### config.mk
export PLATFORM = asap7
export DESIGN_NAME = chunked_addsub
export DESIGN_NICKNAME = d
export VERILOG_FILES = /design/src/rtl/chunked_addsub.sv
export SDC_FILE = /design/constraint.sdc
export NUM_CORES = 1
export LEC_CHECK = 0
export BUFFER_PORTS_ARGS = -buffer_cell BUFx2_ASAP7_75t_R
export CORE_UTILIZATION = 60
export CORNER = BC
export CTS_BUF_LIST = BUFx4_ASAP7_75t_R
export CTS_CLUSTER_SIZE = 8
export DETAILED_ROUTE_END_ITERATION = 10
export PLACE_DENSITY = 0.84
export RECOVER_POWER = 100
export SLEW_MARGIN = 0
export SYNTH_ARGS = -nofsm -noshare
export SYNTH_HDL_FRONTEND = slang
export SYNTH_SLANG_ARGS = --single-unit
export TNS_END_PERCENT = 100
### constraint.sdc
# times in ps, capacitances in fF
create_clock -name clk -period 685 [get_ports clk]
set_clock_uncertainty 5 [all_clocks]
set_input_delay 102.75 -clock clk [delete_from_list [all_inputs] [get_ports clk]]
set_output_delay 102.75 -clock clk [all_outputs]
set_load 1 [all_outputs]
### src/rtl/chunked_addsub.sv
// Multi-cycle add/subtract: CHUNK bits per clock, LSB chunk first, rippled carry,
// signed-overflow flag and valid/ready handshakes on both sides.
module chunked_addsub #(
    parameter int WIDTH = 32,
    parameter int CHUNK = 8
) (
    input  logic             clk,
    input  logic             rst_n,
    input  logic             in_valid,
    output logic             in_ready,
    input  logic [WIDTH-1:0] a,
    input  logic [WIDTH-1:0] b,
    input  logic             cin,
    input  logic             sub,
    output logic             out_valid,
    input  logic             out_ready,
    output logic [WIDTH-1:0] s,
    output logic             cout,
    output logic             ovf
);

    localparam int NCHUNK = WIDTH / CHUNK;
    localparam int CW     = (NCHUNK > 1) ? $clog2(NCHUNK) : 1;
    localparam logic [CW-1:0] LAST_CNT = CW'(NCHUNK - 1);

    typedef enum logic [1:0] {
        IDLE = 2'd0,
        CALC = 2'd1,
        DONE = 2'd2
    } state_t;

    state_t           r_state;
    state_t           w_next;
    logic [WIDTH-1:0] r_a;
    logic [WIDTH-1:0] r_b;
    logic             r_carry;
    logic [CW-1:0]    r_cnt;
    logic [WIDTH-1:0] r_sum;
    logic [WIDTH-1:0] r_s;
    logic             r_cout;
    logic             r_ovf;

    logic [CHUNK-1:0] w_a_chunk;
    logic [CHUNK-1:0] w_b_chunk;
    logic [CHUNK:0]   w_chunk;
    logic [WIDTH-1:0] w_sum_next;
    logic             w_last;
    logic             w_msb_cin;

    // State register
    always_ff @(posedge clk or negedge rst_n) begin
        if (!rst_n) begin
            r_state <= IDLE;
        end else begin
            r_state <= w_next;
        end
    end

    // Next-state decode
    always_comb begin
        w_next = r_state;
        case (r_state)
            IDLE: begin
                if (in_valid) w_next = CALC;
                else          w_next = IDLE;
            end
            CALC: begin
                if (w_last) w_next = DONE;
                else        w_next = CALC;
            end
            DONE: begin
                if (out_ready) w_next = IDLE;
                else           w_next = DONE;
            end
            default: w_next = IDLE;
        endcase
    end

    // Handshake outputs decoded from the state register
    always_comb begin
        in_ready  = 1'b0;
        out_valid = 1'b0;
        case (r_state)
            IDLE:    in_ready  = 1'b1;
            CALC:    in_ready  = 1'b0;
            DONE:    out_valid = 1'b1;
            default: in_ready  = 1'b0;
        endcase
    end

    // One chunk of the ripple add; the final chunk's MSB carries give the overflow flag
    always_comb begin
        w_a_chunk  = r_a[r_cnt*CHUNK +: CHUNK];
        w_b_chunk  = r_b[r_cnt*CHUNK +: CHUNK];
        w_chunk    = {1'b0, w_a_chunk} + {1'b0, w_b_chunk} + {{CHUNK{1'b0}}, r_carry};
        w_sum_next = r_sum;
        w_sum_next[r_cnt*CHUNK +: CHUNK] = w_chunk[CHUNK-1:0];
        w_last     = (r_cnt == LAST_CNT);
        w_msb_cin  = w_a_chunk[CHUNK-1] ^ w_b_chunk[CHUNK-1] ^ w_chunk[CHUNK-1];
    end

    // Operand capture, chunk accumulation and result registers
    always_ff @(posedge clk or negedge rst_n) begin
        if (!rst_n) begin
            r_a     <= {WIDTH{1'b0}};
            r_b     <= {WIDTH{1'b0}};
            r_carry <= 1'b0;
            r_cnt   <= {CW{1'b0}};
            r_sum   <= {WIDTH{1'b0}};
            r_s     <= {WIDTH{1'b0}};
            r_cout  <= 1'b0;
            r_ovf   <= 1'b0;
        end else begin
            case (r_state)
                IDLE: begin
                    if (in_valid) begin
                        r_a     <= a;
                        r_b     <= b ^ {WIDTH{sub}};
                        r_carry <= cin ^ sub;
                        r_cnt   <= {CW{1'b0}};
                        r_sum   <= {WIDTH{1'b0}};
                    end
                end
                CALC: begin
                    r_sum   <= w_sum_next;
                    r_carry <= w_chunk[CHUNK];
                    r_cnt   <= r_cnt + {{(CW-1){1'b0}}, 1'b1};
                    if (w_last) begin
                        r_s    <= w_sum_next;
                        r_cout <= w_chunk[CHUNK];
                        r_ovf  <= w_msb_cin ^ w_chunk[CHUNK];
                    end
                end
                default: begin
                    r_cnt <= r_cnt;
                end
            endcase
        end
    end

    assign s    = r_s;
    assign cout = r_cout;
    assign ovf  = r_ovf;

endmodule

==> out/metrics.csv, run 1 <==
metric,value,unit
Async SR Flop Fraction,100,%
Syn. warnings,1,
kind of critical path,register to register,
Gate power share,58.9,%
post-CTS setup buffer count,0,
CP Cell Sequence,"INVx1, OAI21x1, AO21x1, FAx1, INVx1, FAx1, INVx1, MAJx2, AO21x1, AO221x1, XOR2x1, AO21x1",
FP Rows,47,
initial cell density of the core,61.1,%
number of detailed-route iterations in the first pass,4,
area of placed instances,112,um2
die width,14.9,um
Peak VDD IR,5060,uV
IO Port Bufs,105,
dpl hpwl,1.37,mm
Worst Path Arrival,454,ps
PostCTS Resize Cnt,0,
Final nets,944,
Storage cell area,48.1,um2
average routed wire per standard cell,1.83,um
All-Layer GR Usage,9.98,%
ANT nets after route,0,
CP peak stage delay,113,ps
Die Height,14.9,um
Slew @ Worst Pin,281,ps
Worst setup EP type,register,
required time of the critical path,721,ps
share of power burned in registers,31.2,%
Ant. Diodes,0,
Synth Cell Area,99.6,um2
Cell Pwr Density,15700,nW/um2
Final period util,61.1,%
leakage,55.5,nW
Netlist cell types,37,
die area,222,um2
Yosys top cell by area,DFFASRHQNx1,
CTS tree,built,
startpoint class of the critical path,register,
Post-Synthesis Mean Instance Area,0.150,um2
Clock Latency Late Sink,55,ps
DRC,0,
Non-Filler Instances,979,
final instance area,115,um2
vias,6522,
share of layout cells above drive strength 1,37.2,%
routed wire length,1.79,mm
RSZ-0062 raised after global routing,false,
Final GP Congestion,0.586,
Hold Fails Final Rpt,0,
fill count,823,
sequential fraction of the synthesis area,48.3,%
main combinational cell family by area after synthesis,compound AO/OA/AOI/OAI gates,
Post-synth top cells,"DFFASRHQNx1, NAND2x1, INVx1, OA21x2, AO21x1",
vias in the first global route,6022,
"critical path fanouts, max",30,
Peak Freq,2390,MHz
CTS buffer count,17,
Reg2Reg Launch Point,r_cnt[0]$_DFFE_PN0P_,
Setup Viol. Count Final,0,
"Slowest-stage cell, CP",DFFASRHQNx1,
area share of and/or/nand/nor cells after synthesis,15.2,%
post-synthesis cell count,662,
pre-CTS setup slack,278,ps
Area growth syn-to-layout,15.6,%
I/O Pins,106,
sw frac,40.1,%
pin count of the biggest net entering global routing,74,
hold_ws,35.6,ps
adder-cell share of the synthesized area,1.33,%
drt first-iter violations,182,
Slew headroom,12.2,%
Final Critical Period,419,ps
Final Slew Violations,0,
Clock Path Buffers,2,
CTS clock-pin slew for the worst setup and hold paths,16,ps
post-DR vias/cell,6.66,
placed instance count,947,
status,completed,
register bit count reported by yosys,127,
Multi-input gate area,44.4,um2
cell internal pwr,1.09,mW
HP Start,r_sum[21]$_DFFE_PN0P_,
Setup WS post-layout,266,ps
setup_tns,0,ps
XOR/XNOR share of the synthesized area,7.11,%
sw power,0.727,mW
Root Buffer,BUFx4,
first-pass GRT wire length,2.88,mm
cell with the most instances after synthesis,DFFASRHQNx1,
GRT overflow,0,
CTS Hold Bufs,0,
worst min path class,register to register,
clock share of power,9.9,%
H-tree levels,4,
complex-gate fraction of the synthesized area,21.0,%
Sink Count,127,
CP Launch Point,r_cnt[0]$_DFFE_PN0P_,
core area,163,um2
Yosys top cell area share,48.3,%
top post-synthesis cells by area,"DFFASRHQNx1, NAND2x1, OA21x2",
maxcap violations,0,
Most used DFF post-synth,DFFASRHQNx1,
-- worst max-delay path: cells and delay by family, from the launching register on --
family | cells | cell delay [ps]
fa+ha+maj | 3 | 53
xor+xnor | 1 | 18
compound gates | 5 | 105
buf+inv | 3 | 108
flops | 1 | 113
-- final timing paths --
kind / endpoint / cells after the start / slack (ps)
max reg2reg: ovf$_DFFE_PN0P_ / 12 / 266
max: ovf$_DFFE_PN0P_ / 12 / 266
min reg2reg: r_sum[21]$_DFFE_PN0P_ / 1 / 36
min in group asynchronous: s[14]$_DFFE_PN0P_ / 1 / 63
max in group asynchronous: r_sum[14]$_DFFE_PN0P_ / 2 / 418
min: r_sum[21]$_DFFE_PN0P_ / 1 / 36
-- logic make-up (layout without fill, tap and decap cells) --
kind of cell    after synthesis  after routing
xor+xnor                     44             44
other cells                   1            127
flops                       127            127
buf+inv                     121            218
simple gates                172            172
compound gates              188            188
fa+ha+maj                     9              9
-- metal layers --
metal | track usage, % | part of all wire [%] | wire length (um) | up-vias
M1 | - | - | - | 2439
M7 | 0 | 0 | 0 | -
M4 | 3.31 | 11 | 199 | 76
M3 | 19.6 | 49 | 880 | 471
M5 | 3.78 | 4.6 | 82 | 0
M6 | 0 | 0 | 0 | 0
M2 | 22.6 | 35 | 626 | 3536
-- area by class of cell --
type                       instances  area share [%]
clock buffer                      19            1.68
multi-input combinational        413            38.6
sequential                       127            41.8
tap                               94            2.38
inverter                          78            2.96
timing repair buffer             108            6.90
tie                              127            4.83
clock inverter                    13           0.811
-- through the flow --
stage,power (mW),util [%]
4_1_cts,1.81,70.6
5_1_grt,1.87,70.6
3_3_place_gp,1.61,68.9
6_report,1.81,70.6
3_5_place_dp,1.63,68.9
2_1_floorplan,1.50,-
-- power by group through the flow --
stage	clock, mW	sequential (mW)	combinational, mW
after global routing	0.189	0.572	1.11
after global placement	0	0.572	1.04
after floorplan	0	0.538	0.962
after CTS	0.181	0.566	1.06
after detailed placement	0	0.572	1.06
final	0.180	0.566	1.07
-- registers in the layout, indices dropped and copies added, names as in the netlist --
name,count
r_a,32
r_b,32
r_state,2
r_carry,1
s,32
r_cnt,2
cout,1
r_sum,24
ovf,1
-- cells in the final DEF, fill, tap and decap left out --
cell type and instances:
AO32x1 6, DFFASRHQNx1 127, AO21x2 2, BUFx6f 1, OA21x2 65, NAND2x1 86
XOR2x2 19, AND4x1 1, AO21x1 52, AND2x2 25, BUFx4 19, AOI21x1 2
INVx5 2, AO211x2 4, INVx4 2, XNOR2x2 23, INVx1 78, AO221x1 2
INVx2 7, AO22x1 1, AO22x2 1, INVx3 2, AOI211x1 4, MAJx2 7
OA22x2 2, TIEHIx1 127, OR3x1 3, OR4x1 2, OAI21x1 5, NOR2x1 35
OR2x2 17, XOR2x1 2, AND3x1 3, OA211x2 23, BUFx2 107, FAx1 2
OAI22x1 18, AO31x2 1
No activity file was read; power rests on OpenSTA's default activity.
==> run 2, diff against run 1 <==
- clock period: 685 -> 413 ps (I/O delays scaled with it)
==> run 2 against run 1 <==
Fmax is 15% higher. Flip-flop and latch count stayed put. Non-clock buffer count is 7 higher.
==> out/metrics.csv, run 2 (same netlist as run 1, synthesis figures left out) <==
metric,value,unit,change
Slew @ Worst Pin,291,ps,was 281 ps
"CP delay by family, top",compound AO/OA/AOI/OAI gates,,was flip-flops
PostCTS Resize Cnt,0,,unchanged
CTS Hold Bufs,0,,unchanged
Clock Latency Late Sink,55,ps,about the same
Peak VDD IR,7150,uV,was 5060 uV
CTS buffer count,17,,unchanged
busiest layer in global routing,M2,,unchanged
setup_tns,0,ps,unchanged
first-pass GRT wire length,2.98,mm,was 2.88 mm
All-Layer GR Usage,10.4,%,was 9.98%
die area,222,um2,unchanged
M3 WL,936,um,was 880 um
Worst setup EP type,register,,unchanged
post-CTS setup buffer count,0,,unchanged
Area growth syn-to-layout,16.0,%,was 15.6%
Final nets,951,,was 944
pin count of the biggest net entering global routing,70,,was 74
required time of the critical path,449,ps,was 721 ps
routed wire length,1.85,mm,was 1.79 mm
Slew headroom,8.97,%,was 12.2%
FP Rows,47,,unchanged
vias,6587,,was 6522
WL M2,642,um,was 626 um
"Buf+Inv Stages, Crit Path",3,,unchanged
placed instance count,954,,was 947
share of layout cells above drive strength 1,37.6,%,was 37.2%
dpl hpwl,1.43,mm,was 1.37 mm
"Slowest-stage cell, CP",DFFASRHQNx1,,unchanged
status,completed,,unchanged
H-tree levels,4,,unchanged
Peak Freq,2750,MHz,was 2390 MHz
GRT overflow,0,,unchanged
kind of critical path,register to register,,unchanged
vias in the first global route,6088,,was 6022
Non-Filler Instances,985,,was 979
average routed wire per standard cell,1.87,um,was 1.83 um
core area,163,um2,unchanged
IO Port Bufs,105,,unchanged
CP peak stage delay,81,ps,was 113 ps
drt first-iter violations,262,,was 182
CP Cell Sequence,"INVx1, OAI21x1, AO21x1, FAx1, INVx1, FAx1, INVx1, MAJx2, AO21x1, AO221x1, XOR2x1, AO21x1",,unchanged
worst min path class,input port to register,,was register to register
M2 Resource Use GR,23.3,%,was 22.6%
Setup Viol. Count Final,0,,unchanged
CTS clock-pin slew for the worst setup and hold paths,17,ps,was 16 ps
Cell Pwr Density,26000,nW/um2,was 15700 nW/um2
Final Slew Violations,0,,unchanged
die width,14.9,um,unchanged
RSZ-0062 raised after global routing,false,,unchanged
Final period util,88.0,%,was 61.1%
leakage,55.7,nW,was 55.5 nW
Clock Path Buffers,2,,unchanged
number of detailed-route iterations in the first pass,4,,unchanged
ANT nets after route,0,,unchanged
most frequent cells in the layout,"DFFASRHQNx1, TIEHIx1, BUFx2",,unchanged
DRC,0,,unchanged
Final Critical Period,363,ps,was 419 ps
I/O Pins,106,,unchanged
Worst Path Arrival,399,ps,was 454 ps
CTS tree,built,,unchanged
initial cell density of the core,61.1,%,unchanged
Sink Count,127,,unchanged
"critical path fanouts, max",16,,was 30
Ant. Diodes,0,,unchanged
Final GP Congestion,0.577,,was 0.586
startpoint class of the critical path,register,,unchanged
Die Height,14.9,um,unchanged
M4 GRT Util,3.38,%,was 3.31%
M3 global-route usage,20.7,%,was 19.6%
Hold Fails Final Rpt,0,,unchanged
post-DR vias/cell,6.69,,was 6.66
Root Buffer,BUFx4,,unchanged
maxcap violations,0,,unchanged
WL M4,198,um,was 199 um
run 2: changes by cell type in the layout (fill, tap and decap cells not counted), sizes merged:
| cell | delta |
|---|---|
| BUF | +9 |
| INV | -3 |
run 2: worst reg2reg max path, stage by stage, from the launching register on:
cell	delay [ps]
DFFASRHQNx1	81
INVx1	63
OAI21x1	21
AO21x1	21
FAx1	16
INVx1	15
FAx1	16
INVx1	13
MAJx2	21
AO21x1	18
AO221x1	27
XOR2x1	18
AO21x1	15
run 2: path summary, 6_finish.rpt:
check                                   endpoint  slack (ps)                  start  depth (start not counted)
setup / recovery                 ovf$_DFFE_PN0P_          50   r_cnt[0]$_DFFE_PN0P_                         12
hold / removal               r_a[27]$_DFFE_PN0P_          13                  a[27]                          2
setup reg to reg                 ovf$_DFFE_PN0P_          50   r_cnt[0]$_DFFE_PN0P_                         12
hold reg to reg            r_sum[17]$_DFFE_PN0P_          36  r_sum[17]$_DFFE_PN0P_                          1
max in group asynchronous     r_b[3]$_DFFE_PN0P_         241                  rst_n                          2
min in group asynchronous       s[8]$_DFFE_PN0P_          34                  rst_n                          1
run 2: routing by layer:
metal / vias to the layer above / part of all wire (%)
M1: 2452 / -
M2: 3612 / 35
M3: 460 / 51
M4: 63 / 11
M5: 0 / 3.7
M6: 0 / 0
M7: - / 0
run 2: area by class of cell:
class	instances	area [um2]
clock buffer	21	2.14
clock inverter	10	0.627
fill	810	47.6
inverter	78	3.41
multi-input combinational	413	44.4
sequential	127	48.1
tap	94	2.74
tie	127	5.55
timing repair buffer	115	8.43
run 2: where the power goes:
| part | switching [mW] | internal [mW] | total (mW) |
|---|---|---|---|
| registers | 0.149 | 0.772 | 0.921 |
| logic | 0.894 | 0.895 | 1.79 |
| clock network | 0.165 | 0.129 | 0.293 |
run 2: through the flow:
stage | setup WS (ps) | hold WS (ps) | total power [mW] | utilization (%) | cell area, um2
after floorplan | 74.4 | 33.8 | 2.49 | - | 105
after global placement | 82.9 | 35.2 | 2.68 | 69.3 | 113
after detailed placement | 78.6 | 35.3 | 2.71 | 69.3 | 113
after CTS | 75.5 | 12.2 | 3.00 | 71.0 | 116
after global routing | 37.6 | 8.98 | 3.10 | 70.8 | 115
final | 49.7 | 12.9 | 3.00 | 70.8 | 115
==> run 3, diff against run 2 <==
- CTS_CLUSTER_SIZE: 8 -> unset
- GPL_ROUTABILITY_DRIVEN: unset -> 0
- RECOVER_POWER: 100 -> unset
==> run 3 against run 2 <==
Flip-flop and latch count is the same. Final cell count is the same. Cell area grew 0.28%. Non-clock buffer count is the same. Via count grew 0.24%. Die area is the same. First-iteration DRC count grew 6.1%. Largest cell class unchanged. Fmax grew 6.6%. Setup slack gained 23 ps. Worst hold slack gained 0.11 ps. Power is essentially flat. Sequential power is essentially flat.
==> out/metrics.csv, run 3 (same netlist as run 1, synthesis figures left out) <==
metric,value,unit,change
R2R Setup Slk,72,ps,was 50 ps
share of power burned in registers,30.7,%,about the same
routed wire length,1.85,mm,about the same
Worst Path Arrival,376,ps,was 399 ps
kind of critical path,register to register,,unchanged
core area,163,um2,unchanged
vias,6603,,was 6587
dpl hpwl,1.43,mm,unchanged
HP Start,a[27],,unchanged
Peak Freq,2940,MHz,was 2750 MHz
H-tree levels,4,,unchanged
DRC,0,,unchanged
Worst setup EP type,register,,unchanged
I/O Pins,106,,unchanged
die area,222,um2,unchanged
clock share of power,9.8,%,about the same
PostCTS Resize Cnt,0,,unchanged
FP Rows,47,,unchanged
CTS buffer count,17,,unchanged
vias in the first global route,6088,,unchanged
most frequent cells in the layout,"DFFASRHQNx1, TIEHIx1, BUFx2",,unchanged
Area growth syn-to-layout,16.3,%,was 16.0%
Reg2Reg Launch Point,r_cnt[0]$_DFFE_PN0P_,,unchanged
drt first-iter violations,278,,was 262
Non-Filler Instances,985,,unchanged
Slew headroom,34.2,%,was 8.97%
Setup Viol. Count Final,0,,unchanged
Die Height,14.9,um,unchanged
Gate power share,59.5,%,was 59.6%
CTS Hold Bufs,0,,unchanged
WL M2,632,um,was 642 um
most frequent CP cell,AO21x1,,
Final Critical Period,341,ps,was 363 ps
CTS tree,built,,unchanged
Root Buffer,BUFx4,,unchanged
Ant. Diodes,0,,unchanged
R2R cell count,12,,unchanged
status,completed,,unchanged
M3 WL,934,um,was 936 um
Final Slew Violations,0,,unchanged
average routed wire per standard cell,1.87,um,about the same
r2r endpoint,ovf$_DFFE_PN0P_,,unchanged
Final nets,951,,unchanged
pin count of the biggest net entering global routing,70,,unchanged
IO Port Bufs,105,,unchanged
sw power,1.21,mW,about the same
worst min path class,input port to register,,unchanged
leakage,56.2,nW,was 55.7 nW
Clock Path Buffers,2,,unchanged
CTS clock-pin slew for the worst setup and hold paths,16,ps,was 17 ps
Clock Latency Late Sink,55,ps,about the same
Final period util,82.5,%,was 88.0%
WL M4,210,um,was 198 um
sw frac,40.2,%,about the same
post-CTS setup buffer count,0,,unchanged
setup_tns,0,ps,unchanged
All-Layer GR Usage,10.4,%,unchanged
Peak VDD IR,7180,uV,was 7150 uV
Hold Fails Final Rpt,0,,unchanged
CP peak stage delay,83,ps,was 81 ps
maxcap violations,0,,unchanged
die width,14.9,um,unchanged
ANT nets after route,0,,unchanged
Slew @ Worst Pin,210,ps,was 291 ps
Final Total Pwr,3.00,mW,about the same
number of detailed-route iterations in the first pass,4,,unchanged
"Buf+Inv Stages, Crit Path",3,,unchanged
first-pass GRT wire length,2.98,mm,unchanged
worst hold path endpoint,r_a[27]$_DFFE_PN0P_,,unchanged
required time of the critical path,449,ps,about the same
CP Cell Sequence,"INVx2, OAI21x1, AO21x1, FAx1, INVx1, FAx1, INVx1, MAJx2, AO21x1, AO221x1, XOR2x1, AO21x1",,"was INVx1, OAI21x1, AO21x1, FAx1, INVx1, FAx1, INVx1, MAJx2, AO21x1, AO221x1, XOR2x1, AO21x1"
"Slowest-stage cell, CP",DFFASRHQNx1,,unchanged
Sink Count,127,,unchanged
GRT overflow,0,,unchanged
initial cell density of the core,61.1,%,unchanged
"CP delay by family, top",compound AO/OA/AOI/OAI gates,,unchanged
share of layout cells above drive strength 1,37.8,%,was 37.6%
RSZ-0062 raised after global routing,false,,unchanged
placed instance count,954,,unchanged
startpoint class of the critical path,register,,unchanged
"critical path fanouts, max",16,,unchanged
cell internal pwr,1.79,mW,was 1.80 mW
Cell Pwr Density,25900,nW/um2,was 26000 nW/um2
CP Launch Point,r_cnt[0]$_DFFE_PN0P_,,unchanged
WHS Path Cells,2,,unchanged
post-DR vias/cell,6.70,,was 6.69
==> run 3: worst max path at each step <==
stage,endpoint,depth (start not counted)
2_1_floorplan,r_carry$_DFFE_PN0P_,16
6_report,ovf$_DFFE_PN0P_,12
4_1_cts,ovf$_DFFE_PN0P_,12
5_1_grt,ovf$_DFFE_PN0P_,12
3_5_place_dp,ovf$_DFFE_PN0P_,12
3_3_place_gp,r_carry$_DFFE_PN0P_,12
==> run 3: metal layers <==
layer / up-vias / share of wire [%] / global-route usage, %
M7: - / 0 / 0
M3: 478 / 51 / 20.7
M5: 0 / 3.7 / 3.72
M4: 65 / 11 / 3.38
M2: 3608 / 34 / 23.3
M6: 0 / 0 / 0
M1: 2452 / - / -
==> run 3: area by class of cell <==
type                       instances  area [um2]
sequential                       127        48.1
fill                             802        47.3
multi-input combinational        413        44.5
inverter                          78        3.43
clock buffer                      21        2.14
tie                              127        5.55
clock inverter                    10       0.627
timing repair buffer             115        8.72
tap                               94        2.74
==> run 3: stage by stage <==
| stage | instance area (um2) | utilization, % | worst slack [ps] | hold WS [ps] |
|---|---|---|---|---|
| 2_1_floorplan | 105 | - | 74.4 | 33.8 |
| 3_3_place_gp | 113 | 69.3 | 82.9 | 35.2 |
| 3_5_place_dp | 113 | 69.3 | 78.6 | 35.3 |
| 4_1_cts | 116 | 71.0 | 75.5 | 12.2 |
| 5_1_grt | 116 | 71.0 | 61.4 | 8.98 |
| 6_report | 116 | 71.0 | 72.3 | 13.0 |
==> run 3: power groups by stage <==
| stage | Combinational (mW) | Sequential [mW] | Clock, mW |
|---|---|---|---|
| floorplan | 1.60 | 0.892 | 0 |
| global placement | 1.75 | 0.931 | 0 |
| detailed placement | 1.78 | 0.932 | 0 |
| CTS | 1.79 | 0.921 | 0.294 |
| global route | 1.86 | 0.931 | 0.308 |
| finish | 1.79 | 0.921 | 0.293 |
